This run uses the ASAP7 PDK with modified .lib files. The gates' delay, capacitance and power values were changed, so the results differ from those of the original ASAP7. The other PDK files (.lef, .gds, wire RC) are unchanged.

$ cat config.mk
export PLATFORM = asap7
export DESIGN_NAME = regfile_wb_arbiter
export DESIGN_NICKNAME = d
export VERILOG_FILES = /design/src/rtl/regfile_wb_arbiter_pkg.sv /design/src/rtl/wb_result_fifo.sv /design/src/rtl/regfile_wb_arbiter.sv
export SDC_FILE = /design/constraint.sdc
export NUM_CORES = 1
export LEC_CHECK = 0
export ABC_AREA = 1
export BUFFER_PORTS_ARGS = -buffer_cell BUFx3_ASAP7_75t_R
export CAP_MARGIN = 20
export CORE_MARGIN = 1.2
export CORE_UTILIZATION = 60
export CORNER = WC
export DETAILED_ROUTE_END_ITERATION = 6
export GPL_TIMING_DRIVEN = 0
export PLACE_DENSITY = 0.95
export SETUP_SLACK_MARGIN = 5.0
export SKIP_LAST_GASP = 1
export SYNTH_ARGS = -nofsm -noshare
export SYNTH_HDL_FRONTEND = slang
export SYNTH_HIERARCHICAL = 1
export SYNTH_MINIMUM_KEEP_SIZE = 0
export SYNTH_SLANG_ARGS = --single-unit
export WC_NLDM_LIB_FILES = /design/modified/asap7sc7p5t_AO_RVT_SS_nldm_211120.lib /design/modified/asap7sc7p5t_INVBUF_RVT_SS_nldm_220122.lib /design/modified/asap7sc7p5t_OA_RVT_SS_nldm_211120.lib /design/modified/asap7sc7p5t_SIMPLE_RVT_SS_nldm_211120.lib /design/modified/asap7sc7p5t_SEQ_RVT_SS_nldm_220123.lib
$ cat constraint.sdc
# times in ps, capacitances in fF
create_clock -name clk -period 1130 [get_ports clk]
set_clock_uncertainty 10 [all_clocks]
set_input_delay 282.5 -clock clk [delete_from_list [all_inputs] [get_ports clk]]
set_output_delay 282.5 -clock clk [all_outputs]
set_load 5 [all_outputs]
$ cat src/rtl/regfile_wb_arbiter_pkg.sv
// Shared definitions for the register-file write-side arbiter.
//   - Default widths/depth used as parameter defaults by the arbiter and FIFO.
//   - wb_result_t: {addr, data} long-latency result entry at default widths.
//   - Width helpers for FIFO pointers and occupancy counter.
package regfile_wb_arbiter_pkg;

  localparam int DEF_DATA_W     = 32;
  localparam int DEF_ADDR_W     = 5;
  localparam int DEF_FIFO_DEPTH = 2;

  typedef struct packed {
    logic [DEF_ADDR_W-1:0] addr;
    logic [DEF_DATA_W-1:0] data;
  } wb_result_t;

  // Occupancy must represent 0..depth inclusive.
  function automatic int cnt_width(input int depth);
    return $clog2(depth + 1);
  endfunction

  // A single-entry FIFO still needs a 1-bit pointer to index its array.
  function automatic int ptr_width(input int depth);
    return (depth > 1) ? $clog2(depth) : 1;
  endfunction

endpackage

$ cat src/rtl/wb_result_fifo.sv
// Small circular buffer holding long-latency results until the register file
// write port is free.
// Ports:
//   clk, rst_n         clock, asynchronous active-low reset
//   push, push_data    write an entry (ignored when full)
//   pop                remove the head entry (ignored when empty)
//   head_data          current head entry, valid while !empty
//   count              registered occupancy, 0..DEPTH
//   full, empty        derived from count
module wb_result_fifo
  import regfile_wb_arbiter_pkg::*;
#(
  parameter int W     = DEF_ADDR_W + DEF_DATA_W,
  parameter int DEPTH = DEF_FIFO_DEPTH,
  localparam int CNT_W = cnt_width(DEPTH),
  localparam int PTR_W = ptr_width(DEPTH)
) (
  input  logic             clk,
  input  logic             rst_n,
  input  logic             push,
  input  logic [W-1:0]     push_data,
  input  logic             pop,
  output logic [W-1:0]     head_data,
  output logic [CNT_W-1:0] count,
  output logic             full,
  output logic             empty
);

  logic [W-1:0]     mem [DEPTH];
  logic [PTR_W-1:0] wr_ptr_reg, wr_ptr_next;
  logic [PTR_W-1:0] rd_ptr_reg, rd_ptr_next;
  logic [CNT_W-1:0] count_reg, count_next;
  logic             do_push, do_pop;

  // Pointers wrap at DEPTH, which need not be a power of two.
  function automatic logic [PTR_W-1:0] ptr_inc(input logic [PTR_W-1:0] p);
    if (p == PTR_W'(DEPTH - 1)) begin
      return '0;
    end
    return p + PTR_W'(1);
  endfunction

  assign full    = (count_reg == CNT_W'(DEPTH));
  assign empty   = (count_reg == '0);
  assign count   = count_reg;
  assign do_push = push && !full;
  assign do_pop  = pop && !empty;

  // Head is read combinationally so the arbiter can pop and write in one cycle.
  assign head_data = mem[rd_ptr_reg];

  always_ff @(posedge clk) begin
    if (do_push) begin
      mem[wr_ptr_reg] <= push_data;
    end
  end

  always_comb begin
    wr_ptr_next = wr_ptr_reg;
    rd_ptr_next = rd_ptr_reg;
    count_next  = count_reg;
    if (do_push) begin
      wr_ptr_next = ptr_inc(wr_ptr_reg);
    end
    if (do_pop) begin
      rd_ptr_next = ptr_inc(rd_ptr_reg);
    end
    // Simultaneous push and pop leaves occupancy unchanged.
    case ({do_push, do_pop})
      2'b10:   count_next = count_reg + CNT_W'(1);
      2'b01:   count_next = count_reg - CNT_W'(1);
      default: count_next = count_reg;
    endcase
  end

  always_ff @(posedge clk or negedge rst_n) begin
    if (!rst_n) begin
      wr_ptr_reg <= '0;
      rd_ptr_reg <= '0;
      count_reg  <= '0;
    end else begin
      wr_ptr_reg <= wr_ptr_next;
      rd_ptr_reg <= rd_ptr_next;
      count_reg  <= count_next;
    end
  end

endmodule

$ cat src/rtl/regfile_wb_arbiter.sv
// Write side of the register file. Merges the in-order pipeline writeback and
// a buffered long-latency result stream onto the single register-file write
// port, and tracks which registers still await a long-latency write.
// Ports:
//   clk, rst_n                       clock, asynchronous active-low reset
//   wb_valid/wb_addr/wb_data         pipeline writeback (always wins, no backpressure)
//   iss_valid/iss_addr               long-latency issue; marks destination busy
//   lu_valid/lu_ready/lu_addr/lu_data long-latency result handshake into the FIFO
//   busy_vec                         per-register pending long-latency write
//   RegWrite/WriteAddr/WriteData     registered register-file write port
//   stall_cnt                        only when WBARB_STALL_CNT_EN is defined:
//                                    saturating count of cycles the FIFO head
//                                    waited because the pipeline writeback won
module regfile_wb_arbiter
  import regfile_wb_arbiter_pkg::*;
#(
  parameter int DATA_W     = DEF_DATA_W,
  parameter int ADDR_W     = DEF_ADDR_W,
  parameter int FIFO_DEPTH = DEF_FIFO_DEPTH,
  localparam int NREG      = 2 ** ADDR_W
) (
  input  logic              clk,
  input  logic              rst_n,
  input  logic              wb_valid,
  input  logic [ADDR_W-1:0] wb_addr,
  input  logic [DATA_W-1:0] wb_data,
  input  logic              iss_valid,
  input  logic [ADDR_W-1:0] iss_addr,
  input  logic              lu_valid,
  output logic              lu_ready,
  input  logic [ADDR_W-1:0] lu_addr,
  input  logic [DATA_W-1:0] lu_data,
  output logic [NREG-1:0]   busy_vec,
  output logic              RegWrite,
  output logic [ADDR_W-1:0] WriteAddr,
  output logic [DATA_W-1:0] WriteData
`ifdef WBARB_STALL_CNT_EN
  ,
  output logic [31:0]       stall_cnt
`endif
);

  localparam int CNT_W = cnt_width(FIFO_DEPTH);
  localparam int ENT_W = ADDR_W + DATA_W;

  logic [CNT_W-1:0]  fifo_count;
  logic              fifo_full, fifo_empty;
  logic              fifo_push, fifo_pop;
  logic [ENT_W-1:0]  fifo_head;
  logic [ADDR_W-1:0] head_addr;
  logic [DATA_W-1:0] head_data;
  logic              wb_win;

  logic              regwrite_reg, regwrite_next;
  logic [ADDR_W-1:0] writeaddr_reg, writeaddr_next;
  logic [DATA_W-1:0] writedata_reg, writedata_next;

  // Accept depends only on registered occupancy, so a pop at full does not
  // reopen the input until the following cycle.
  assign lu_ready  = (fifo_count < CNT_W'(FIFO_DEPTH));
  assign fifo_push = lu_valid && lu_ready;

  // An x0 writeback is swallowed and does not block the FIFO.
  assign wb_win   = wb_valid && (wb_addr != '0);
  assign fifo_pop = !wb_win && !fifo_empty;

  assign head_addr = fifo_head[DATA_W +: ADDR_W];
  assign head_data = fifo_head[DATA_W-1:0];

  wb_result_fifo #(
    .W     (ENT_W),
    .DEPTH (FIFO_DEPTH)
  ) u_fifo (
    .clk       (clk),
    .rst_n     (rst_n),
    .push      (fifo_push),
    .push_data ({lu_addr, lu_data}),
    .pop       (fifo_pop),
    .head_data (fifo_head),
    .count     (fifo_count),
    .full      (fifo_full),
    .empty     (fifo_empty)
  );

  // Write port: address/data hold their last value when nothing is written.
  always_comb begin
    regwrite_next  = 1'b0;
    writeaddr_next = writeaddr_reg;
    writedata_next = writedata_reg;
    if (wb_win) begin
      regwrite_next  = 1'b1;
      writeaddr_next = wb_addr;
      writedata_next = wb_data;
    end else if (fifo_pop && (head_addr != '0)) begin
      regwrite_next  = 1'b1;
      writeaddr_next = head_addr;
      writedata_next = head_data;
    end
  end

  always_ff @(posedge clk or negedge rst_n) begin
    if (!rst_n) begin
      regwrite_reg  <= 1'b0;
      writeaddr_reg <= '0;
      writedata_reg <= '0;
    end else begin
      regwrite_reg  <= regwrite_next;
      writeaddr_reg <= writeaddr_next;
      writedata_reg <= writedata_next;
    end
  end

  assign RegWrite  = regwrite_reg;
  assign WriteAddr = writeaddr_reg;
  assign WriteData = writedata_reg;

  // Scoreboard: x0 is never busy; for other registers a new issue in the
  // same cycle as the pop of an older result keeps the register busy.
  assign busy_vec[0] = 1'b0;

  generate
    for (genvar gi = 1; gi < NREG; gi++) begin : g_busy
      logic busy_reg, busy_next;
      logic set_bit, clr_bit;

      assign set_bit = iss_valid && (iss_addr == ADDR_W'(gi));
      assign clr_bit = fifo_pop && (head_addr == ADDR_W'(gi));

      always_comb begin
        busy_next = busy_reg;
        if (clr_bit) begin
          busy_next = 1'b0;
        end
        if (set_bit) begin
          busy_next = 1'b1;
        end
      end

      always_ff @(posedge clk or negedge rst_n) begin
        if (!rst_n) begin
          busy_reg <= 1'b0;
        end else begin
          busy_reg <= busy_next;
        end
      end

      assign busy_vec[gi] = busy_reg;
    end
  endgenerate

  // The hazard unit must never let a pipeline write target a register that
  // still has a long-latency write outstanding; the write is still performed.
  wb_busy_hazard: assert property (@(posedge clk) disable iff (!rst_n)
    !(wb_win && busy_vec[wb_addr]));

`ifdef WBARB_STALL_CNT_EN
  logic [31:0] stall_cnt_reg, stall_cnt_next;

  // Counts cycles where a buffered result waited because writeback won.
  always_comb begin
    stall_cnt_next = stall_cnt_reg;
    if (!fifo_empty && !fifo_pop && (stall_cnt_reg != 32'hFFFF_FFFF)) begin
      stall_cnt_next = stall_cnt_reg + 32'd1;
    end
  end

  always_ff @(posedge clk or negedge rst_n) begin
    if (!rst_n) begin
      stall_cnt_reg <= '0;
    end else begin
      stall_cnt_reg <= stall_cnt_next;
    end
  end

  assign stall_cnt = stall_cnt_reg;
`endif

endmodule

$ cat asap7_excerpts/config.mk
# Some lines of asap7/config.mk
# A value set with ?= is a default, which the design's own settings replace.
export DONT_USE_CELLS          = *x1p*_ASAP7* *xp*_ASAP7*
export DONT_USE_CELLS          += SDF* ICG*
export PLACE_DENSITY ?= 0.60
export MIN_ROUTING_LAYER       ?= M2
export MIN_CLK_ROUTING_LAYER   ?= M4
export MAX_ROUTING_LAYER       ?= M7
$ cat asap7_excerpts/tech.lef
# Some lines of asap7/lef/asap7_tech_1x_201209.lef
LAYER M2
  TYPE ROUTING ;
  DIRECTION HORIZONTAL ;
  WIDTH 0.018 ;
  PITCH 0.045 0.036 ;
END M2
LAYER M3
  TYPE ROUTING ;
  DIRECTION VERTICAL ;
  PITCH 0.036 ;
  WIDTH 0.018 ;
END M3
LAYER M4
  TYPE ROUTING ;
  DIRECTION HORIZONTAL ;
  PITCH 0.048 ;
  WIDTH 0.024 ;
END M4
LAYER M5
  TYPE ROUTING ;
  DIRECTION VERTICAL ;
  PITCH 0.048 ;
  WIDTH 0.024 ;
END M5
LAYER M6
  TYPE ROUTING ;
  DIRECTION HORIZONTAL ;
  PITCH 0.064 ;
  WIDTH 0.032 ;
END M6
LAYER M7
  TYPE ROUTING ;
  DIRECTION VERTICAL ;
  PITCH 0.064 ;
  WIDTH 0.032 ;
  TYPE ROUTING ;
  DIRECTION VERTICAL ;
END M7
# Some lines of asap7/lef/asap7sc7p5t_28_R_1x_220121a.lef
SITE asap7sc7p5t
  CLASS CORE ;
  SIZE 0.054 BY 0.270 ;
END asap7sc7p5t
$ cat asap7_excerpts/setRC.tcl
# Some lines of asap7/setRC.tcl
# kohm/um and fF/um, for estimates until the routed wires are extracted.
set_layer_rc -layer M2 -resistance 4.62311E-02 -capacitance 1.84542E-01
set_layer_rc -layer M3 -resistance 3.63251E-02 -capacitance 1.53955E-01
set_layer_rc -layer M4 -resistance 2.03083E-02 -capacitance 1.89434E-01
set_layer_rc -layer M5 -resistance 1.93005E-02 -capacitance 1.71593E-01
set_layer_rc -layer M6 -resistance 1.18619E-02 -capacitance 1.76146E-01
set_layer_rc -layer M7 -resistance 1.25311E-02 -capacitance 1.47030E-01
set_wire_rc -signal -resistance 3.23151E-02 -capacitance 1.73323E-01
set_wire_rc -clock -resistance 5.13971E-02 -capacitance 1.44549E-01
$ cat asap7_excerpts/modified/cells.lib
/* Modified .lib (not the original ASAP7 values) */
/* An excerpt, not the whole library; the values are the modified ones that the flow read. Cells:
   for some kinds of gate, the type with the most instances after synthesis of run 1. Some cells of
   the worst setup path after layout of run 1 are included. Some of that path's arcs have their
   delay table, with only the index points near the path's slews and loads. Where several tables fit
   an arc's edges, the slowest sets its delay; tables that set no delay on this path are left out.
   Further tables are examples, with their first few index points only. All files have the units and
   conditions of the first. Other cells, attributes and tables are omitted. */
/* /design/modified/asap7sc7p5t_AO_RVT_SS_nldm_211120.lib (modified) */
library (asap7sc7p5t_AO_RVT_SS_nldm_211120) {
  delay_model : table_lookup;
  capacitive_load_unit (1,ff);
  leakage_power_unit : "1pW";
  time_unit : "1ps";
  voltage_unit : "1V";
  input_threshold_pct_fall : 50;
  input_threshold_pct_rise : 50;
  nom_voltage : 0.63;
  output_threshold_pct_fall : 50;
  output_threshold_pct_rise : 50;
  slew_lower_threshold_pct_fall : 10;
  slew_lower_threshold_pct_rise : 10;
  slew_upper_threshold_pct_fall : 90;
  slew_upper_threshold_pct_rise : 90;
  lu_table_template (delay_template_7x7_x1) {
    variable_1 : input_net_transition;
    variable_2 : total_output_net_capacitance;
  }
  cell (AO21x1_ASAP7_75t_R) {
    area : 0.08748;
    leakage_power () {
      value : 1467.92;
    }
    pin (Y) {
      direction : output;
      function : "(A1 * A2) + (B)";
      timing () {
        related_pin : "B";
        timing_sense : positive_unate;
        timing_type : combinational;
        when : "(!A1 * A2)";
        cell_rise (delay_template_7x7_x1) {
          index_1 ("20, 40, 80");
          index_2 ("0.72, 1.44, 2.88");
          values ( \
            "46.7567, 55.9631, 73.6576", \
            "57.3656, 66.7027, 84.4174", \
            "72.214, 81.6835, 99.4833" \
          );
        }
      }
    }
    pin (A1) {
      direction : input;
      capacitance : 0.401315;
    }
    pin (A2) {
      direction : input;
      capacitance : 0.412037;
    }
    pin (B) {
      direction : input;
      capacitance : 0.41273;
    }
  }
}
/* /design/modified/asap7sc7p5t_INVBUF_RVT_SS_nldm_220122.lib (modified) */
library (asap7sc7p5t_INVBUF_RVT_SS_nldm_211120) {
  lu_table_template (delay_template_7x7_x1) {
    variable_1 : input_net_transition;
    variable_2 : total_output_net_capacitance;
  }
  power_lut_template (power_template_7x7_x1) {
    variable_1 : input_transition_time;
    variable_2 : total_output_net_capacitance;
  }
  cell (BUFx2_ASAP7_75t_R) {
    area : 0.0729;
    leakage_power () {
      value : 2168.78;
    }
    pin (Y) {
      direction : output;
      function : "A";
    }
    pin (A) {
      direction : input;
      capacitance : 0.481175;
    }
  }
  cell (BUFx3_ASAP7_75t_R) {
    area : 0.08748;
    pin (Y) {
      direction : output;
      function : "A";
      timing () {
        related_pin : "A";
        timing_sense : positive_unate;
        timing_type : combinational;
        cell_fall (delay_template_7x7_x1) {
          index_1 ("20, 40, 80, 160");
          index_2 ("5.76, 11.52");
          values ( \
            "44.6087, 56.0095", \
            "52.5297, 63.9258", \
            "65.2587, 76.9094", \
            "82.0974, 94.0565" \
          );
        }
      }
    }
    pin (A) {
      direction : input;
      capacitance : 0.558322;
    }
  }
  cell (INVx1_ASAP7_75t_R) {
    area : 0.04374;
    leakage_power () {
      value : 763.731;
    }
    pin (Y) {
      direction : output;
      function : "!A";
      timing () {
        related_pin : "A";
        timing_sense : negative_unate;
        timing_type : combinational;
        cell_fall (delay_template_7x7_x1) {
          index_1 ("20, 40, 80");
          index_2 ("0.72, 1.44, 2.88");
          values ( \
            "22.3798, 29.0022, 40.7546", \
            "30.1777, 39.5363, 53.6327", \
            "40.6973, 54.1882, 73.9667" \
          );
        }
      }
      internal_power () {
        related_pin : "A";
        rise_power (power_template_7x7_x1) {
          index_1 ("5, 10");
          index_2 ("0.72, 1.44, 2.88");
          values ( \
            "0.0795791, 0.0808076, 0.0816809", \
            "0.0773042, 0.0790553, 0.0800847" \
          );
        }
      }
    }
    pin (A) {
      direction : input;
      capacitance : 0.416712;
    }
  }
}
/* /design/modified/asap7sc7p5t_OA_RVT_SS_nldm_211120.lib (modified) */
library (asap7sc7p5t_OA_RVT_SS_nldm_211120) {
  lu_table_template (delay_template_7x7_x1) {
    variable_1 : input_net_transition;
    variable_2 : total_output_net_capacitance;
  }
  power_lut_template (power_template_7x7_x1) {
    variable_1 : input_transition_time;
    variable_2 : total_output_net_capacitance;
  }
  cell (OAI21x1_ASAP7_75t_R) {
    area : 0.11664;
    leakage_power () {
      value : 1813.75;
    }
    pin (Y) {
      direction : output;
      function : "(!A1 * !A2) + (!B)";
      timing () {
        related_pin : "A2";
        timing_sense : negative_unate;
        timing_type : combinational;
        cell_fall (delay_template_7x7_x1) {
          index_1 ("40, 80, 160");
          index_2 ("0.72, 1.44, 2.88");
          values ( \
            "29.2725, 35.2301, 46.1703", \
            "38.1833, 45.9423, 59.141", \
            "50.0354, 60.6473, 78.2316" \
          );
        }
      }
      internal_power () {
        related_pin : "B";
        when : "(!A1 * A2)";
        rise_power (power_template_7x7_x1) {
          index_1 ("5, 10");
          index_2 ("0.72, 1.44, 2.88");
          values ( \
            "0.294154, 0.297834, 0.301064", \
            "0.288925, 0.292598, 0.297805" \
          );
        }
      }
    }
    pin (A1) {
      direction : input;
      capacitance : 0.832874;
    }
    pin (A2) {
      direction : input;
      capacitance : 0.708237;
    }
    pin (B) {
      direction : input;
      capacitance : 0.945724;
    }
  }
}
/* /design/modified/asap7sc7p5t_SIMPLE_RVT_SS_nldm_211120.lib (modified) */
library (asap7sc7p5t_SIMPLE_RVT_SS_nldm_211120) {
  lu_table_template (delay_template_7x7_x1) {
    variable_1 : input_net_transition;
    variable_2 : total_output_net_capacitance;
  }
  cell (AND3x1_ASAP7_75t_R) {
    area : 0.08748;
    leakage_power () {
      value : 1130.85;
    }
    pin (Y) {
      direction : output;
      function : "(A * B * C)";
      timing () {
        related_pin : "A";
        timing_sense : positive_unate;
        timing_type : combinational;
        cell_rise (delay_template_7x7_x1) {
          index_1 ("5, 10, 20");
          index_2 ("0.72, 1.44, 2.88");
          values ( \
            "34.6284, 40.9278, 51.8564", \
            "35.9355, 42.1978, 53.1576", \
            "38.9317, 45.2124, 56.1645" \
          );
        }
      }
    }
    pin (A) {
      direction : input;
      capacitance : 0.482828;
    }
    pin (B) {
      direction : input;
      capacitance : 0.449797;
    }
    pin (C) {
      direction : input;
      capacitance : 0.449102;
    }
  }
  cell (NAND2x1_ASAP7_75t_R) {
    area : 0.08748;
    pin (Y) {
      direction : output;
      function : "(!A) + (!B)";
      timing () {
        related_pin : "B";
        timing_sense : negative_unate;
        timing_type : combinational;
        cell_rise (delay_template_7x7_x1) {
          index_1 ("20, 40, 80");
          index_2 ("0.72, 1.44, 2.88");
          values ( \
            "24.7427, 31.4708, 44.9323", \
            "32.5788, 41.4367, 55.3037", \
            "43.3901, 55.4302, 74.202" \
          );
        }
      }
    }
    pin (A) {
      direction : input;
      capacitance : 0.934148;
    }
    pin (B) {
      direction : input;
      capacitance : 0.933688;
    }
  }
  cell (NAND3x1_ASAP7_75t_R) {
    area : 0.16038;
    leakage_power () {
      value : 1696.65;
    }
    pin (Y) {
      direction : output;
      function : "(!A) + (!B) + (!C)";
    }
    pin (A) {
      direction : input;
      capacitance : 1.21735;
    }
    pin (B) {
      direction : input;
      capacitance : 1.18282;
    }
    pin (C) {
      direction : input;
      capacitance : 1.13047;
    }
  }
  cell (NOR2x1_ASAP7_75t_R) {
    area : 0.08748;
    leakage_power () {
      value : 2109.95;
    }
    pin (Y) {
      direction : output;
      function : "(!A * !B)";
      timing () {
        related_pin : "B";
        timing_sense : negative_unate;
        timing_type : combinational;
        cell_fall (delay_template_7x7_x1) {
          index_1 ("40, 80");
          index_2 ("2.88, 5.76, 11.52");
          values ( \
            "50.216, 71.1079, 112.432", \
            "68.6347, 93.8327, 135.156" \
          );
        }
      }
    }
    pin (A) {
      direction : input;
      capacitance : 0.789772;
    }
    pin (B) {
      direction : input;
      capacitance : 0.802749;
    }
  }
  cell (OR5x1_ASAP7_75t_R) {
    area : 0.11664;
    leakage_power () {
      value : 785.663;
    }
    pin (Y) {
      direction : output;
      function : "(A) + (B) + (C) + (D) + (E)";
      timing () {
        related_pin : "A";
        timing_sense : positive_unate;
        timing_type : combinational;
        cell_rise (delay_template_7x7_x1) {
          index_1 ("5, 10");
          index_2 ("0.72, 1.44");
          values ( \
            "28.9674, 35.1798", \
            "31.1601, 37.3782" \
          );
        }
      }
    }
    pin (A) {
      direction : input;
      capacitance : 0.376785;
    }
    pin (B) {
      direction : input;
      capacitance : 0.339096;
    }
    pin (C) {
      direction : input;
      capacitance : 0.337891;
    }
    pin (D) {
      direction : input;
      capacitance : 0.33889;
    }
    pin (E) {
      direction : input;
      capacitance : 0.367903;
    }
  }
  cell (TIEHIx1_ASAP7_75t_R) {
    area : 0.04374;
    leakage_power () {
      value : 1.17366;
    }
    pin (H) {
      direction : output;
      function : "1";
    }
  }
  cell (XOR2x2_ASAP7_75t_R) {
    area : 0.16038;
    leakage_power () {
      value : 3028.21;
    }
    pin (Y) {
      direction : output;
      function : "(A * !B) + (!A * B)";
      timing () {
        related_pin : "A";
        timing_sense : positive_unate;
        timing_type : combinational;
        when : "!B";
        cell_rise (delay_template_7x7_x1) {
          index_1 ("5, 10");
          index_2 ("1.44, 2.88, 5.76");
          values ( \
            "50.8627, 60.2638, 76.462", \
            "53.1054, 62.4865, 78.6732" \
          );
        }
      }
    }
    pin (A) {
      direction : input;
      capacitance : 0.610024;
    }
    pin (B) {
      direction : input;
      capacitance : 0.648832;
    }
  }
}
/* /design/modified/asap7sc7p5t_SEQ_RVT_SS_nldm_220123.lib (modified) */
library (asap7sc7p5t_SEQ_RVT_SS_nldm_220123) {
  lu_table_template (delay_template_7x7) {
    variable_1 : input_net_transition;
    variable_2 : total_output_net_capacitance;
  }
  power_lut_template (passive_power_template_7x1) {
    variable_1 : input_transition_time;
  }
  cell (DFFASRHQNx1_ASAP7_75t_R) {
    area : 0.37908;
    pin (QN) {
      direction : output;
      function : "IQN";
      timing () {
        related_pin : "CLK";
        timing_sense : non_unate;
        timing_type : rising_edge;
        cell_fall (delay_template_7x7) {
          index_1 ("20, 40");
          index_2 ("1.44, 2.88");
          values ( \
            "166.652, 191.508", \
            "178.734, 203.607" \
          );
        }
      }
    }
    pin (CLK) {
      direction : input;
      capacitance : 0.47738;
    }
    pin (D) {
      direction : input;
      capacitance : 0.580592;
    }
    pin (RESETN) {
      direction : input;
      capacitance : 0.774428;
    }
    pin (SETN) {
      direction : input;
      capacitance : 1.12905;
    }
    ff (IQN,IQNN) {
      clear : "!SETN";
      clocked_on : "CLK";
      next_state : "!D";
      preset : "!RESETN";
    }
  }
  cell (DFFHQNx1_ASAP7_75t_R) {
    area : 0.2916;
    leakage_power () {
      value : 4376.05;
    }
    pin (QN) {
      direction : output;
      function : "IQN";
    }
    pin (CLK) {
      direction : input;
      capacitance : 0.491302;
      internal_power () {
        when : "(!D * !QN)";
        fall_power (passive_power_template_7x1) {
          index_1 ("5, 10");
          values ( \
            "0.541562, 0.539039" \
          );
        }
      }
    }
    pin (D) {
      direction : input;
      capacitance : 0.577199;
    }
    ff (IQN,IQNN) {
      clocked_on : "CLK";
      next_state : "!D";
    }
  }
}
Results with the modified .lib:
# Use of the excerpt's cells after synthesis of run 1
[synth_cell_usage]
columns = ["cell", "count", "total_area_um2"]
rows = [
  ["INVx1", 264, 11.547],
  ["OAI21x1", 254, 29.627],
  ["BUFx2", 105, 7.654],
  ["NOR2x1", 81, 7.086],
  ["DFFHQNx1", 74, 21.578],
  ["DFFASRHQNx1", 73, 27.673],
  ["AND3x1", 44, 3.849],
  ["NAND3x1", 38, 6.094],
  ["AO21x1", 37, 3.237],
  ["OR5x1", 27, 3.149],
  ["BUFx3", 11, 0.962],
  ["NAND2x1", 5, 0.437],
  ["XOR2x2", 2, 0.321],
  ["TIEHIx1", 2, 0.087],
  ["types not in the excerpt (11)", 57, 6.926],
  ["all cells", 1074, 130.229],
]

# Worst setup path after layout of run 1, arc by arc
# With extracted wires. A load is pins plus wire; the timer also models wire resistance, so a delay can differ from the table's value at that load.
[layout_path_start]
kind = "reg-to-reg"
launch_clock_arrival_ps = 143.5
[layout_arcs]
columns = ["cell", "arc", "edge_in_out", "input_wire_delay_ps", "input_slew_ps", "fanout", "load_cap_fF", "cell_delay_ps", "t_out_ps"]
rows = [
  ["DFFASRHQNx1", "CLK->QN", "rise->fall", 0.0, 28.8, 3, 2.02, 181.9, 325.3],
  ["BUFx2", "A->Y", "fall->fall", 0.3, 90.7, 10, 10.29, 88.2, 413.8],
  ["NOR2x1", "A->Y", "fall->rise", 0.6, 71.4, 1, 0.51, 35.4, 449.9],
  ["AO21x1", "B->Y", "rise->rise", 0.0, 43.7, 1, 1.12, 63.9, 513.8],
  ["BUFx2", "A->Y", "rise->rise", 0.2, 45.0, 5, 3.98, 53.4, 567.5],
  ["NOR2x1", "B->Y", "rise->fall", 0.2, 40.3, 6, 3.98, 58.2, 625.8],
  ["NAND2x1", "B->Y", "fall->rise", 0.3, 74.3, 1, 0.84, 43.8, 669.8],
  ["OAI21x1", "A2->Y", "rise->fall", 0.1, 52.0, 1, 0.65, 31.3, 701.2],
  ["BUFx3", "A->Y", "fall->fall", 0.0, 40.7, 9, 6.86, 54.4, 755.7],
  ["BUFx3", "A->Y", "fall->fall", 1.3, 36.3, 10, 11.14, 60.0, 817.0],
  ["OAI21x1", "A2->Y", "fall->rise", 0.6, 54.2, 1, 0.69, 38.3, 855.8],
  ["INVx1", "A->Y", "rise->fall", 0.1, 45.4, 1, 0.82, 32.9, 888.8],
  ["OAI21x1", "A2->Y", "fall->rise", 0.1, 33.0, 1, 1.04, 36.9, 925.7],
]
[layout_path_end]
arrival_time_ps = 925.9
t_required_ps = 1201.0
path_slack_ps = 275.1

Results with the modified .lib:
==> flow_metrics.tcl, run 1 <==
set metrics [dict create \
    status "complete, no violations" \
    synth_top_area_share_pct 22.75 \
    async_flop_share_pct 49.66 \
    setup_violations 0 \
    ys.flop_type "DFFHQNx1" \
    whs_ps 102.9 \
    hp-class "input port to asynchronous set/reset pin" \
    total_power_w 0.0008754 \
    fp.dieArea_sq_um 293.5 \
    max-vdd-ir-drop_v 0.002300 \
    timing.final.crit_share_pct 75.65 \
    nets 1403 \
    arrival_ps 926 \
    fp.dieH_microns 17.13 \
    die_width_microns 17.13 \
    overflow 0 \
    postCtsSetupRepairBufs 0 \
    netlist_instances 1074 \
    num_rows 54 \
    clockBufferDepth 2 \
    hold_buffers 0 \
    num_io_pins 155 \
    postCtsResizedCells 0 \
    io_buffers 153 \
    wirelength_microns 2683 \
    drtPass1Iterations 4 \
    grt_pass1_wl_microns 4332 \
    synth_top_cells_by_area "OAI21x1 (23%), DFFASRHQNx1 (21%), DFFHQNx1 (17%)" \
    leakagePower_nw 1937 \
    area_delta_synth_final_pct 21.48 \
    ant_nets 0 \
    max_freq_mhz 1170 \
    start_kind "flip-flop" \
    synth.largest_area_cell "OAI21x1" \
    grt_max_degree 34 \
    end_kind "flip-flop" \
    hold_viol_final 0 \
    cts_tree "built" \
    drt_iter0_drc 113 \
    min_period_ps 854.9 \
    wl_m4_microns 271 \
    wl_m3_microns 1398 \
    synth_common_cells "INVx1 (264), OAI21x1 (254), BUFx2 (105)" \
    tns_ps 0 \
    final_area_sq_um 158.2 \
    start_util_pct 60.81 \
    coreArea_sq_um 214.2 \
    cts_max_level 4 \
    clock-sinks 147 \
    largest_reg_flops 74 \
    wl_per_cell_microns 1.863 \
    ys_seq_area_share_pct 37.82 \
    powerDensity_mw_per_mm2 5533 \
    insertion_delay_ps 146 \
    worstPathMaxFanout 10 \
    synth.most_common_cell "INVx1" \
    required_ps 1201 \
    drcViolationCount 0 \
    dp_hpwl_microns 2095 \
    via_per_inst 6.543 \
    final_util_pct 73.88 \
    slew_headroom_pct 52.93 \
    yosysWarnings 33 \
    wl_m2_microns 892 \
    first_global_vias 8944 \
    place_area_sq_um 150.5 \
    vias 9422 \
    yosysUniqueCellTypes 25 \
    globalplace.congestion 0.5634 \
    track_usage_pct 11.20 \
    criticalPathCategory "flip-flop to flip-flop" \
    drive_above_1_share_pct 26.50 \
    ys_ff_latch 147 \
    cts_made_buffers 17 \
    drv_slew 0 \
    avgSynthCellArea_sq_um 0.1213 \
    rsz0062_at_grt "no" \
    clockRootBuffer "BUFx4" \
    tightest_slew_ps 150.6 \
    synth_area_sq_um 130.2 \
    cap_violations 0 \
    diodes 0 \
    clkTransAtPathRegs_ps 30 \
]
## cell type report
cell class	instances	area [sq um]
Multi-Input combinational cell	520	56.76
Fill cell	921	55.94
Sequential cell	147	49.25
Timing Repair Buffer	155	14.04
Buffer	138	12.38
Inverter	266	11.71
Clock buffer	19	4.068
Clock inverter	13	3.616
Tie cell	74	3.237
Tap cell	108	3.149
## worst paths after layout
kind	depth (start not counted)	slack (ps)	from	endpoint
max	12	275	u_fifo/rd_ptr_reg	WriteAddr[1]
min	1	103	rst_n	WriteData[8]
max reg2reg	12	275	u_fifo/rd_ptr_reg	WriteAddr[1]
min reg2reg	1	132	g_busy[25].busy_reg	g_busy[25].busy_reg
max in group asynchronous	2	887	rst_n	g_busy[31].busy_reg
min in group clk	1	132	g_busy[25].busy_reg	g_busy[25].busy_reg
## layout by cell type (no fill, tap or decap), types with 3 or more instances in the layout
cell	count
AND2x2	21
AND3x1	44
AO21x1	37
AOI21x1	3
BUFx10	16
BUFx12f	7
BUFx2	105
BUFx3	163
BUFx4f	5
BUFx6f	11
CKINVDCx10	3
DFFASRHQNx1	73
DFFHQNx1	74
INVx1	264
INVx8	3
NAND2x1	5
NAND3x1	38
NOR2x1	81
OAI21x1	254
OR3x1	5
OR5x1	27
TIEHIx1	73
## routing by layer
metal | up-vias | GRT usage, % | share of wire [%]
M1 | 3704 | - | -
M7 | - | 0 | 0
M3 | 650 | 23.92 | 52
M2 | 4950 | 23.83 | 33
M5 | 0 | 3.781 | 4.5
M6 | 0 | 0 | 0
M4 | 118 | 2.929 | 10
## power by group
group,total (W),switching [W],internal (W)
Combinational,0.000463,0.000262,0.000200
Sequential,0.000283,0.0000225,0.000260
Clock,0.000129,0.0000579,0.0000709
Total,0.000875,0.000343,0.000531
## critical path: stages, from the launching register on
cell	delay [ps]
DFFASRHQNx1	182
BUFx2	88
NOR2x1	35
AO21x1	64
BUFx2	53
NOR2x1	58
NAND2x1	44
OAI21x1	31
BUFx3	54
BUFx3	60
OAI21x1	38
INVx1	33
OAI21x1	37
## kinds of logic after synthesis
kind of cell	count (synthesis)	synth area share, %
xor gates and xnor gates	3	0.3695
other	3	0.1008
DFF	147	37.82
and+or+nand+nor	223	17.71
AOI/OAI and AO/OA	294	25.50
buffers and inverters	404	18.50
## stage by stage
stage | setup WS (ps) | cells
detailed placement | 248.9 | 1408
finish | 275.1 | 1440
CTS | 283.5 | 1440
global placement | 270.1 | 1406
floorplan | 344.1 | 1145
global route | 243.7 | 1440
(Power assumes the default switching activity.)
==> run 2: changes to the inputs <==
--- a/config.mk
+++ b/config.mk
@@ -9,11 +9,11 @@
 export BUFFER_PORTS_ARGS = -buffer_cell BUFx3_ASAP7_75t_R
 export CAP_MARGIN = 20
 export CORE_MARGIN = 1.2
-export CORE_UTILIZATION = 60
+export CORE_UTILIZATION = 58
 export CORNER = WC
 export DETAILED_ROUTE_END_ITERATION = 6
 export GPL_TIMING_DRIVEN = 0
-export PLACE_DENSITY = 0.95
+export PLACE_DENSITY = 0.94
 export SETUP_SLACK_MARGIN = 5.0
 export SKIP_LAST_GASP = 1
 export SYNTH_ARGS = -nofsm -noshare
==> constraint.sdc (replaced) <==
# times in ps, capacitances in fF
create_clock -name clk -period 855 [get_ports clk]
set_clock_uncertainty 10 [all_clocks]
set_input_delay 213.75 -clock clk [delete_from_list [all_inputs] [get_ports clk]]
set_output_delay 213.75 -clock clk [all_outputs]
set_load 5 [all_outputs]
Results with the modified .lib:
==> run 2 against run 1 <==
Count of clock-buffer cells in the layout rose by 2. Combinational power up 32%. Power grew 33%. Cell count about the same. Via count decreased by 0.16%. Critical path type unchanged. Largest power group unchanged.
==> flow_metrics.tcl, run 2 (same netlist as run 1, synthesis figures left out) <==
set metrics [dict create \
    status "complete, no violations" \
    cap_violations 0 \
    start_kind "flip-flop" \
    start_util_pct 59.93 \
    ant_nets 0 \
    r2r-start "u_fifo/rd_ptr_reg" \
    area_delta_synth_final_pct 22.05 \
    worstPathMaxFanout 10 \
    criticalPathCategory "flip-flop to flip-flop" \
    rsz0062_at_grt "no" \
    clockRootBuffer "BUFx4" \
    nets 1404 \
    overflow 0 \
    arrival_ps 884 \
    die_width_microns 17.38 \
    via_per_inst 6.528 \
    wl_m3_microns 1358 \
    coreArea_sq_um 217.3 \
    dp_hpwl_microns 2126 \
    drtPass1Iterations 4 \
    diodes 0 \
    wl_m2_microns 892 \
    fp.dieArea_sq_um 302.2 \
    required_ps 923 \
    drcViolationCount 0 \
    num_rows 54 \
    cts_made_buffers 17 \
    wl_per_cell_microns 1.866 \
    tightest_slew_ps 144.9 \
    setup_violations 0 \
    end_kind "flip-flop" \
    clkTransAtPathRegs_ps 31 \
    globalplace.congestion 0.5618 \
    leakagePower_nw 1946 \
    drive_above_1_share_pct 26.63 \
    cts_max_level 4 \
    insertion_delay_ps 145 \
    grt_pass1_wl_microns 4330 \
    highest_layer "M5" \
    slew_headroom_pct 54.72 \
    place_inst 1408 \
    clock-sinks 147 \
    final_common_cell "INVx1" \
    first_global_vias 8927 \
    max_freq_mhz 1226 \
    cts_tree "built" \
    layout_common_cells "INVx1 (264), OAI21x1 (254), BUFx3 (165)" \
    fp.dieH_microns 17.38 \
    stdcell_count 1441 \
    grt_max_degree 30 \
    hold_viol_final 0 \
    tns_ps 0 \
    drv_slew 0 \
    powerDensity_mw_per_mm2 7339 \
    r2r_cells 12 \
    num_io_pins 155 \
    drt_iter0_drc 131 \
    vias 9407 \
    max-vdd-ir-drop_v 0.002995 \
    timing.final.crit_share_pct 95.43 \
    r2r_slack_ps 39 \
    clockBufferDepth 2 \
    wl_m4_microns 278 \
    wirelength_microns 2689 \
    io_buffers 153 \
    largest_reg_flops 74 \
    r2r-end "WriteAddr[1]" \
    hp-class "input port to asynchronous set/reset pin" \
    min_period_ps 815.9 \
    track_usage_pct 11.07 \
]
run 2: worst max-delay path, cell delays in order, from the launching register on:
cell         delay, ps
DFFASRHQNx1        174
BUFx3               74
NOR2x1              33
AO21x1              59
BUFx2               44
NOR2x1              51
NAND2x1             49
OAI21x1             31
BUFx3               54
BUFx3               60
OAI21x1             35
INVx1               32
OAI21x1             39
run 2: area by class of cell:
| type | count | area [sq um] |
|---|---|---|
| Buffer | 138 | 12.39 |
| Clock buffer | 21 | 4.782 |
| Clock inverter | 11 | 3.485 |
| Fill cell | 919 | 58.35 |
| Inverter | 266 | 11.71 |
| Multi-Input combinational cell | 520 | 56.82 |
| Sequential cell | 147 | 49.25 |
| Tap cell | 108 | 3.149 |
| Tie cell | 74 | 3.237 |
| Timing Repair Buffer | 156 | 14.13 |
run 2: routing by layer:
layer	vias to the layer above	GRT usage (%)
M7	-	0
M4	147	2.664
M5	0	4.661
M2	4878	23.48
M3	676	23.12
M1	3706	-
M6	0	0
run 2: report_power, final:
part	leakage [nW]	switching, W	total [W]	internal (W)
logic	1230	0.000347	0.000613	0.000265
clock network	143	0.0000721	0.000179	0.000107
registers	573	0.0000296	0.000374	0.000344
run 2: worst max-delay path by stage:
stage / startpoint / slack [ps] / endpoint / cells after the start
6_report: u_fifo/rd_ptr_reg / 39 / WriteAddr[1] / 12
5_1_grt: u_fifo/rd_ptr_reg / 6 / WriteAddr[0] / 12
4_1_cts: u_fifo/rd_ptr_reg / 10 / WriteAddr[1] / 12
3_5_place_dp: u_fifo/rd_ptr_reg / 30 / WriteData[17] / 12
3_3_place_gp: u_fifo/rd_ptr_reg / 40 / WriteAddr[1] / 12
2_1_floorplan: u_fifo/rd_ptr_reg / 96 / WriteAddr[0] / 12
run 2: stage by stage:
step                      utilization [%]  area [sq um]  total power [W]  setup WS, ps  hold slack (ps)
after floorplan                         -         133.3        0.0008681         96.14            127.0
after global placement              68.97         149.9        0.0009765         39.58            132.0
after detailed placement            69.27         150.5        0.0009886         29.88            132.9
after CTS                           73.07         158.8         0.001167         9.959            34.60
after global routing                73.15         159.0         0.001206         6.407            28.84
final                               73.15         159.0         0.001167         39.07            36.53
run 2: timing repair:
| item | in CTS | in global routing |
|---|---|---|
| setup buffers | 0 | 1 |
| hold buffers | 0 | 0 |
| setup endpoints to repair | 0 | 38 |
| gates resized for setup | 0 | 2 |
==> run 3: changes to the inputs <==
--- a/config.mk
+++ b/config.mk
@@ -8,7 +8,7 @@
 export ABC_AREA = 1
 export BUFFER_PORTS_ARGS = -buffer_cell BUFx3_ASAP7_75t_R
 export CAP_MARGIN = 20
-export CORE_MARGIN = 1.2
+export CORE_MARGIN = 2.5
 export CORE_UTILIZATION = 58
 export CORNER = WC
 export DETAILED_ROUTE_END_ITERATION = 6
Results with the modified .lib:
==> run 3 against run 2 <==
Sequential power hardly changed. Via count is 0.57% lower. Wire length is 8.0% higher. Power is 2.1% lower. Core utilization is 0.46 points lower. Register-to-register slack worse by 9.7 ps. Critical path depth stayed put. Largest cell class unchanged.
==> flow_metrics.tcl, run 3 (same netlist as run 1, synthesis figures left out) <==
set metrics [dict create \
    slew_headroom_pct 52.91 \
    via_per_inst 6.491 \
    dpl_worst_slack_ps 23.96 \
    drcViolationCount 0 \
    layout_common_cells "INVx1 (264), OAI21x1 (254), BUFx3 (165)" \
    die_width_microns 19.98 \
    fp.dieArea_sq_um 399.4 \
    tightest_slew_ps 150.7 \
    powerDensity_mw_per_mm2 7232 \
    hp-class "input port to asynchronous set/reset pin" \
    cts_made_buffers 17 \
    hold_buffers 0 \
    r2r_cells 12 \
    tns_ps 0 \
    ant_nets 0 \
    crit_end "WriteAddr[1]" \
    arrival_ps 896 \
    diodes 0 \
    area_delta_synth_final_pct 21.28 \
    path_buf_inv 5 \
    r2r-end "WriteAddr[1]" \
    globalplace.congestion 0.5834 \
    end_kind "flip-flop" \
    grt_max_degree 35 \
    cts_tree "built" \
    coreArea_sq_um 217.3 \
    status "complete, no violations" \
    drt_iter0_drc 232 \
    crit_family "buffers and inverters" \
    first_global_vias 8785 \
    max_stage_delay_ps 173 \
    clock-sinks 147 \
    wl_m2_microns 941 \
    slowest_stage "DFFASRHQNx1" \
    setup_violations 0 \
    overflow 0 \
    grt_pass1_wl_microns 4583 \
    worstPathMaxFanout 10 \
    startpoint "u_fifo/rd_ptr_reg" \
    timing.final.crit_share_pct 96.57 \
    cp.depth 12 \
    start_kind "flip-flop" \
    clkTransAtPathRegs_ps 30 \
    fillers 949 \
    path_cells "BUFx3 -> NOR2x1 -> AO21x1 -> BUFx2 -> NOR2x1 -> NAND2x1 -> OAI21x1 -> BUFx3 -> BUFx3 -> OAI21x1 -> INVx1 -> OAI21x1" \
    io_buffers 153 \
    wl_per_cell_microns 2.015 \
    clockBufferDepth 2 \
    vias 9353 \
    start_util_pct 59.93 \
    num_rows 54 \
    final_common_cell "INVx1" \
    max-vdd-ir-drop_v 0.002627 \
    drv_slew 0 \
    drive_above_1_share_pct 26.63 \
    clockRootBuffer "BUFx4" \
    timing.final.ws_setup_ps 29.34 \
    num_io_pins 155 \
    hold_viol_final 0 \
    wl_m4_microns 338 \
    largest_reg_flops 74 \
    nets 1404 \
    min_period_ps 825.7 \
    track_usage_pct 8.816 \
    cap_violations 0 \
    criticalPathCategory "flip-flop to flip-flop" \
    wl_m3_microns 1412 \
    cts_max_level 4 \
    fp.dieH_microns 19.98 \
    insertion_delay_ps 147 \
    dp_hpwl_microns 2299 \
    leakagePower_nw 1919 \
    highest_layer "M5" \
    max_freq_mhz 1211 \
    r2r_slack_ps 29 \
    drtPass1Iterations 4 \
    r2r-start "u_fifo/rd_ptr_reg" \
    wirelength_microns 2903 \
    required_ps 925 \
]
-- run 3: through the flow --
step / power [W] / util, % / hold WS, ps / cell area (sq um) / std cells
2_1_floorplan: 0.0008681 / - / 127.0 / 133.3 / 1145
3_3_place_gp: 0.0009793 / 68.97 / 132.3 / 149.9 / 1406
3_5_place_dp: 0.0009897 / 69.27 / 133.4 / 150.5 / 1408
4_1_cts: 0.001143 / 72.62 / 31.95 / 157.8 / 1440
5_1_grt: 0.001183 / 72.69 / 25.68 / 157.9 / 1441
6_report: 0.001142 / 72.69 / 35.28 / 157.9 / 1441
-- run 3: worst min-delay path by stage --
stage                                    from                  end  slack [ps]  depth (start not counted)
after floorplan           g_busy[16].busy_reg  g_busy[16].busy_reg         127                          1
after global routing                    rst_n         WriteData[8]          26                          1
after detailed placement  g_busy[18].busy_reg  g_busy[18].busy_reg         133                          1
after global placement     g_busy[2].busy_reg   g_busy[2].busy_reg         132                          1
after CTS                               rst_n         WriteData[9]          32                          1
final                                   rst_n         WriteData[8]          35                          1
-- run 3: cell type report --
type | count | area, sq um | area share [%]
Inverter | 266 | 11.71 | 7.413
Tie cell | 74 | 3.237 | 2.049
Timing Repair Buffer | 156 | 14.13 | 8.945
Tap cell | 108 | 3.149 | 1.994
Sequential cell | 147 | 49.25 | 31.18
Buffer | 138 | 12.39 | 7.846
Multi-Input combinational cell | 520 | 56.82 | 35.97
Clock buffer | 18 | 3.514 | 2.225
Clock inverter | 14 | 3.747 | 2.372
-- run 3: timing repair --
item	in CTS	in global routing
setup buffers	0	1
endpoints found under the setup margin	1	27
hold endpoints to repair	0	0
pin swaps	0	0
gates resized for setup	1	1
-- run 3: metal layers --
metal | vias to the layer above | track usage (%)
M4 | 137 | 3.124
M6 | 0 | 0
M5 | 0 | 4.205
M7 | - | 0
M3 | 630 | 17.80
M1 | 3706 | -
M2 | 4880 | 17.89
-- run 3: report_power, final --
group	internal [W]	switching (W)	leakage [nW]
clock	0.0000804	0.0000724	117
combinational	0.000265	0.000349	1230
sequential	0.000344	0.0000295	573
total	0.000690	0.000451	1920
